## src/rtl/pong_game_controller.sv

```systemverilog
// pong_game_controller: frame-tick pacing, serve delay, goal detection, scoring and winner for Pong.
module pong_game_controller #(
  parameter int SERVE_FRAMES = 60,
  parameter int WIN_SCORE    = 7,
  parameter int LEFT_GOAL    = 2,
  parameter int RIGHT_GOAL   = 637,
  parameter int BALL_SIZE    = 10
) (
  input  logic       clk,
  input  logic       reset_n,
  input  logic       endofframe,
  input  logic       start_btn,
  input  logic [9:0] ball_x,
  output logic       move_en,
  output logic       ball_hold,
  output logic       serve_dir,
  output logic [3:0] score_left,
  output logic [3:0] score_right,
  output logic       game_over,
  output logic [2:0] state
);
  typedef enum logic [2:0] {IDLE = 3'd0, SERVE = 3'd1, PLAY = 3'd2, POINT = 3'd3, OVER = 3'd4} state_t;
  localparam logic [7:0] SERVE_LAST = 8'(SERVE_FRAMES - 1);
  localparam logic [3:0] WIN = 4'(WIN_SCORE);
  state_t st;
  logic [7:0] serve_cnt;
  logic ef_d, start_d, frame_tick, start_pe, goal_r, goal_l;
  assign frame_tick = endofframe & ~ef_d;
  assign start_pe   = start_btn & ~start_d;
  // an underflowed ball_x wraps to a large value, so it counts as a left-side goal
  assign goal_r = (ball_x <= 10'(LEFT_GOAL)) || (ball_x > 10'd639);
  assign goal_l = ~goal_r && (({1'b0, ball_x} + 11'(BALL_SIZE - 1)) >= 11'(RIGHT_GOAL));
  assign move_en   = frame_tick && st == PLAY && !goal_r && !goal_l;
  assign ball_hold = st != PLAY;
  assign game_over = st == OVER;
  assign state     = st;
  always_ff @(posedge clk or negedge reset_n) begin
    if (!reset_n) begin
      st          <= IDLE;
      score_left  <= '0;
      score_right <= '0;
      serve_dir   <= 1'b1;
      serve_cnt   <= '0;
      ef_d        <= 1'b0;
      start_d     <= 1'b0;
    end else begin
      ef_d    <= endofframe;
      start_d <= start_btn;
      case (st)
        IDLE, OVER: if (start_pe) begin
          st          <= SERVE;
          score_left  <= '0;
          score_right <= '0;
          serve_cnt   <= '0;
          serve_dir   <= 1'b1;
        end
        SERVE: if (frame_tick) begin
          st        <= serve_cnt == SERVE_LAST ? PLAY : SERVE;
          serve_cnt <= serve_cnt == SERVE_LAST ? 8'd0 : serve_cnt + 8'd1;
        end
        PLAY: if (frame_tick && goal_r) begin
          score_right <= score_right + 4'd1;
          serve_dir   <= 1'b0;
          st          <= POINT;
        end else if (frame_tick && goal_l) begin
          score_left <= score_left + 4'd1;
          serve_dir  <= 1'b1;
          st         <= POINT;
        end
        POINT: begin
          st        <= (score_left == WIN || score_right == WIN) ? OVER : SERVE;
          serve_cnt <= '0;
        end
        default: st <= IDLE;
      endcase
    end
  end
endmodule

```

## config.mk

```make
export PLATFORM = ihp-sg13g2
export DESIGN_NAME = pong_game_controller
export DESIGN_NICKNAME = d
export VERILOG_FILES = /design/src/rtl/pong_game_controller.sv
export SDC_FILE = /design/constraint.sdc
export NUM_CORES = 1
export LEC_CHECK = 0
export ABC_AREA = 0
export ABC_CLOCK_PERIOD_IN_PS = 2370
export BUFFER_PORTS_ARGS = -buffer_cell sg13g2_buf_4
export CORE_ASPECT_RATIO = 1.4
export CORE_UTILIZATION = 40
export CTS_CLUSTER_SIZE = 6
export DETAILED_ROUTE_END_ITERATION = 7
export PLACE_DENSITY = 0.73
export SLEW_MARGIN = 20
export SYNTH_ARGS = -nofsm -noshare
export SYNTH_HDL_FRONTEND = slang
export SYNTH_SLANG_ARGS = --single-unit
```

## constraint.sdc

```tcl
create_clock -name clk -period 2.37 [get_ports clk]
set_input_delay 0.474 -clock clk [delete_from_list [all_inputs] [get_ports clk]]
set_output_delay 0.474 -clock clk [all_outputs]
set_load 0.01 [all_outputs]
```

==> flow_metrics.tcl, run 1 <==
set metrics [dict create \
    globalplace.congestion 0.4481 \
    num_tap_cells 0 \
    hold_class "flip-flop to flip-flop" \
    cts_hold_buffers 0 \
    cts.sinks 22 \
    die_w_microns 99.48 \
    syn_inst 149 \
    nFillCells 321 \
    drv_slew 0 \
    dpl.hpwl_microns 3641 \
    path_class "input port to output pin" \
    path_cells "buf_4 -> nor2b_2 -> nand3_1 -> nor3_1 -> buf_4" \
    synthesis.area_sq_um 2328 \
    io_buffers 28 \
    worstPathRequired_ps 1900 \
    cts_tree "done" \
    nets 202 \
    placed_cells 181 \
    power_per_cell_area_nw_per_um2 342.0 \
    cts_made_buffers 5 \
    start_util_pct 41.94 \
    pre_cts_ws_ps 798.5 \
    syn-num-nets 163 \
    finalSetupViolations 0 \
    antenna_cells 0 \
    overflow 0 \
    cts_max_path_buffers 2 \
    hold_viol 0 \
    vias_per_cell 6.298 \
    ys_top_cells_by_area "dfrbpq_1 (46%), o21ai_1 (9.7%), nand2_1 (3.4%)" \
    worst_slack_ps 788.0 \
    relSlewSlack_pct 90.76 \
    wl_metal4_microns 131 \
    vdd_drop_max_mv 3.429 \
    grt_max_degree 9 \
    avgRoutedWirePerCell_microns 23.81 \
    wl_metal3_microns 1747 \
    arrival_ps 1110 \
    die_h_microns 125.3 \
    yosys_warnings 1 \
    worstMarginPinSlew_ps 231.7 \
    wl_metal2_microns 2597 \
    cp_slowest_stage_delay_ps 150 \
    grt_pass1_wl_microns 7293 \
    drt-pass1-iter-count 4 \
    syn_to_final_growth_pct 21.28 \
    period_share_pct 66.75 \
    cp_max_fo 6 \
    cts_resized 0 \
    drv_fanout 0 \
    drive_gt1_share_pct 24.47 \
    clock_latency_ps 190 \
    maxCapViolations 0 \
    fin_skew_ps 5.124 \
    h-tree-depth 2 \
    postCtsSetupBuffers 0 \
    ys_types 29 \
    finalNonFillerCells 188 \
    drc 0 \
    io_pins 29 \
    rsz0062_at_grt "no" \
    vias 1184 \
    leakage_nw 186.2 \
    cts-root-buf "buf_4" \
    clkTransAtPathRegs_ps 40 \
    yosysTopAreaCell "dfrbpq_1" \
    syn_area_per_cell_sq_um 15.62 \
    dieArea_sq_um 12460 \
    routed.top_layer "Metal4" \
    core-area_sq_um 5550 \
    slowest_stage "nor2b_2" \
    ys_seq_area_share_pct 46.30 \
    crit_path_end_kind "output pin" \
    status "finished, final reports clean" \
    synth.top_cell.area_share_pct 46.30 \
    cpMostUsedCell "buf_4" \
    min_period_ps 1582 \
    drt_first_iter_violations 64 \
    final_cell_mix "buf_4 (33), o21ai_1 (25), dfrbpq_1 (22)" \
    antenna_found_initial 0 \
    setup_tns_ps 0 \
    ys_ff_latch 22 \
    grt_pass1_vias 1180 \
    rows 23 \
    grtUsageTotal_pct 5.298 \
    startpoint_type "input port" \
    fmax_mhz 632.1 \
    wirelength_microns 4476 \
    postRouteAntennaNets 0 \
    total_power_w 0.0009654 \
    final_common_cell "buf_4" \
]
-- synth_stat cells --
cell type / count
a221oi_1: 2
buf_8: 1
dfrbpq_1: 22
nand2_2: 1
nand4_1: 3
and4_1: 2
nor2_2: 1
nand2_1: 11
nand3_1: 8
or2_1: 2
or3_2: 1
mux2_1: 2
nor2b_1: 2
buf_4: 1
nor2b_2: 2
nor4_2: 3
and4_2: 1
nand3b_1: 2
and2_1: 6
inv_1: 12
nor3_1: 6
a21o_1: 5
a21oi_1: 8
nand2b_1: 5
a21oi_2: 2
or4_1: 1
o21ai_1: 25
nand2b_2: 2
nor2_1: 10
-- path summary, 6_finish.rpt --
check,from,end,slack (ps),depth (start not counted)
max reg2reg,state[0]$_DFFE_PN0P_,serve_cnt[5]$_DFFE_PN0P_,1040,7
min in group asynchronous,reset_n,serve_cnt[1]$_DFFE_PN0P_,470,1
min reg2reg,serve_dir$_DFFE_PN1P_,serve_dir$_DFFE_PN1P_,310,1
max,endofframe,move_en,790,5
min,serve_dir$_DFFE_PN1P_,serve_dir$_DFFE_PN1P_,310,1
max in group asynchronous,reset_n,ef_d$_DFF_PN0_,1390,3
-- sequential cells by signal, indices dropped and copies added, names as in the netlist --
signal and cells:
ef_d 1, score_left 4, score_right 4, serve_cnt 8
serve_dir 1, start_d 1, state 3
-- per-layer routing --
layer   GRT usage [%]  vias up
Metal1              -      620
Metal4              0        0
Metal5              0        -
Metal3          7.121       32
Metal2          14.85      532
-- through the flow --
stage | util (%) | hold slack [ps] | cell area [sq um]
3_5_place_dp | 49.36 | 306.3 | 2740
5_1_grt | 50.87 | 327.7 | 2823
6_report | 50.87 | 314.3 | 2823
2_1_floorplan | - | 282.1 | 2328
3_3_place_gp | 49.36 | 300.2 | 2740
4_1_cts | 50.87 | 318.9 | 2823
-- cell type report --
class | count | area (sq um) | share of cell area, %
multi-input combinational | 113 | 1147 | 40.62
clock inverter | 2 | 10.89 | 0.3856
clock buffer | 5 | 72.58 | 2.571
sequential | 22 | 1078 | 38.17
inverter | 12 | 65.32 | 2.314
timing repair buffer | 34 | 450.0 | 15.94
-- power breakdown --
group          switching, W  total (W)  internal [W]
sequential        0.0000374   0.000608      0.000571
combinational      0.000103   0.000192     0.0000891
clock             0.0000849   0.000165     0.0000804
-- critical path, delay by kind of cell --
| kind | cells | cell delay [ps] |
|---|---|---|
| and+or+nand+nor | 3 | 440 |
| buffers and inverters | 2 | 200 |
-- cell families (layout without fill, tap and decap cells) --
family          after synthesis  count (layout)  share of synthesized area (%)
compound gates               42              42                          18.08
buf+inv                      14              53                          4.443
flops                        22              22                          46.30
mux                           2               2                          1.559
simple gates                 69              69                          29.62
(Power assumes the default switching activity.)
==> run 2: changes to the inputs <==
--- a/config.mk
+++ b/config.mk
@@ -5,8 +5,8 @@
 export SDC_FILE = /design/constraint.sdc
 export NUM_CORES = 1
 export LEC_CHECK = 0
-export ABC_AREA = 0
-export ABC_CLOCK_PERIOD_IN_PS = 2370
+export ABC_AREA = 1
+export ABC_CLOCK_PERIOD_IN_PS = 1540
 export BUFFER_PORTS_ARGS = -buffer_cell sg13g2_buf_4
 export CORE_ASPECT_RATIO = 1.4
 export CORE_UTILIZATION = 40
==> constraint.sdc (replaced) <==
create_clock -name clk -period 1.54 [get_ports clk]
set_input_delay 0.308 -clock clk [delete_from_list [all_inputs] [get_ports clk]]
set_output_delay 0.308 -clock clk [all_outputs]
set_load 0.01 [all_outputs]
==> flow_metrics.tcl, run 2 <==
set metrics [dict create \
    clock_latency_ps 190 \
    cts.sinks 22 \
    post_dp_cell_area_sq_um 2680 \
    synth.top_cell.area_share_pct 47.79 \
    drv_slew 0 \
    yosysMostFrequentCell "nand2_1" \
    largest_reg_flops 8 \
    hold_class "input port to flip-flop" \
    synthesis.area_sq_um 2255 \
    syn-num-nets 177 \
    syn_inst 163 \
    setup_tns_ps 0 \
    leakage_nw 183.1 \
    cts-root-buf "buf_4" \
    hold_viol 0 \
    period_share_pct 90.10 \
    cp_max_fo 6 \
    avgRoutedWirePerCell_microns 21.41 \
    arrival_ps 1080 \
    vdd_drop_max_mv 6.905 \
    grt_max_degree 9 \
    yosysTopAreaCell "dfrbpq_1" \
    drt-pass1-iter-count 4 \
    fmax_mhz 720.7 \
    ys_top_cells_by_area "dfrbpq_1 (48%), nand2_1 (11%), nor2_1 (6.4%)" \
    rows 23 \
    final_cell_mix "nand2_1 (34), buf_4 (33), dfrbpq_1 (22)" \
    cts_max_path_buffers 2 \
    postCtsSetupBuffers 0 \
    globalplace.congestion 0.4744 \
    io_pins 29 \
    dieArea_sq_um 12190 \
    cts_resized 0 \
    pre_cts_ws_ps 189.2 \
    slowest_stage "dfrbpq_1" \
    rr_worst_depth 6 \
    wl_metal4_microns 196 \
    ys_types 25 \
    holdPathStages 1 \
    ys_ff_latch 22 \
    largest-register "serve_cnt" \
    power_per_cell_area_nw_per_um2 532.5 \
    wirelength_microns 4303 \
    postRouteAntennaNets 0 \
    wl_metal3_microns 1699 \
    h-tree-depth 2 \
    nets 215 \
    cp_slowest_stage_delay_ps 230 \
    relSlewSlack_pct 88.66 \
    dpl.hpwl_microns 3535 \
    core-area_sq_um 5467 \
    utilization_pct 50.55 \
    io_buffers 28 \
    rr_endpoint "score_right[1]$_DFFE_PN0P_" \
    yosys_warnings 1 \
    syn_to_final_growth_pct 22.53 \
    total_power_w 0.001471 \
    die_h_microns 123.8 \
    start_util_pct 41.25 \
    drt_first_iter_violations 149 \
    synth_commonest_cells "nand2_1 (34), dfrbpq_1 (22), nor2_1 (20)" \
    vias 1187 \
    worstReg2RegStart "state[1]$_DFFE_PN0P_" \
    grtUsageTotal_pct 5.242 \
    status "finished, final reports clean" \
    routed.top_layer "Metal4" \
    hold_start "endofframe" \
    grt_pass1_vias 1166 \
    syn_area_per_cell_sq_um 13.84 \
    grt_pass1_wl_microns 7041 \
    fin_skew_ps 5.283 \
    finish.instance_area_sq_um 2763 \
    cts_hold_buffers 0 \
    rsz0062_at_grt "no" \
    synth-main-ff-cell "dfrbpq_1" \
    worstMarginPinSlew_ps 284.3 \
    die_w_microns 98.46 \
    antenna_found_initial 0 \
    finalSetupViolations 0 \
    cts_tree "done" \
    num_tap_cells 0 \
    maxCapViolations 0 \
    drive_gt1_share_pct 21.89 \
    top_regs "serve_cnt (8), score_left (4), score_right (4)" \
    crit_path_end_kind "output pin" \
    clkTransAtPathRegs_ps 50 \
    drv_fanout 0 \
    cp_top_family "simple AND/OR/NAND/NOR gates" \
    wl_metal2_microns 2406 \
    cts_made_buffers 5 \
    crit_start "state[1]$_DFFE_PN0P_" \
    startpoint_type "flip-flop" \
    antenna_cells 0 \
    timing.reg2reg.setup_slack_ps 330 \
    final_common_cell "nand2_1" \
    path_cells "inv_1 -> nor3_1 -> inv_2 -> nor4_1 -> buf_4" \
    path_class "flip-flop to output pin" \
    min_to "ef_d$_DFF_PN0_" \
    min_period_ps 1388 \
    worstPathRequired_ps 1230 \
    drc 0 \
    critPathBufInv 3 \
    worst_slack_ps 152.4 \
    overflow 0 \
    ys_seq_area_share_pct 47.79 \
    vias_per_cell 5.905 \
]
-- run 2: layout make-up --
cell class,count,area [sq um]
multi-input cells,121,1047
fillers,328,2703
clock inverters,2,10.89
inverters,17,105.2
flip-flops and latches,22,1078
repair buffers,34,450.0
clock buffers,5,72.58
-- run 2: worst max path at each step --
stage,to,slack (ps),cells after the start
3_5_place_dp,score_right[1]$_DFFE_PN0P_,190,9
3_3_place_gp,score_right[1]$_DFFE_PN0P_,260,9
2_1_floorplan,move_en,390,4
4_1_cts,move_en,160,5
6_report,move_en,150,5
5_1_grt,move_en,50,5
-- run 2: where the power goes --
group | internal, W | switching [W]
clock network | 0.000124 | 0.000128
registers | 0.000864 | 0.0000356
logic | 0.000130 | 0.000189
-- run 2: per-layer routing --
metal,vias up,GRT usage (%)
Metal2,527,14.09
Metal3,42,7.445
Metal4,0,0.1570
Metal1,618,-
Metal5,-,0
-- run 2: stage by stage --
stage	cells	hold slack, ps
floorplan	163	261.4
CTS	201	198.7
detailed placement	194	289.0
finish	201	204.8
global route	201	189.4
global placement	194	277.2
-- run 2: cell families after synthesis --
kind of cell           share of synthesized area (%)
flip-flops                                     47.79
buffers and inverters                          5.793
XOR/XNOR                                       1.931
AO/OA/AOI/OAI                                  8.605
AND/OR/NAND/NOR                                35.88
-- run 2: worst reg2reg max path, stage by stage (launching register included) --
cell      delay (ps)
dfrbpq_1         230
inv_1             60
nor3_1           150
buf_1            150
nand3_1          230
buf_1            150
o21ai_1          100
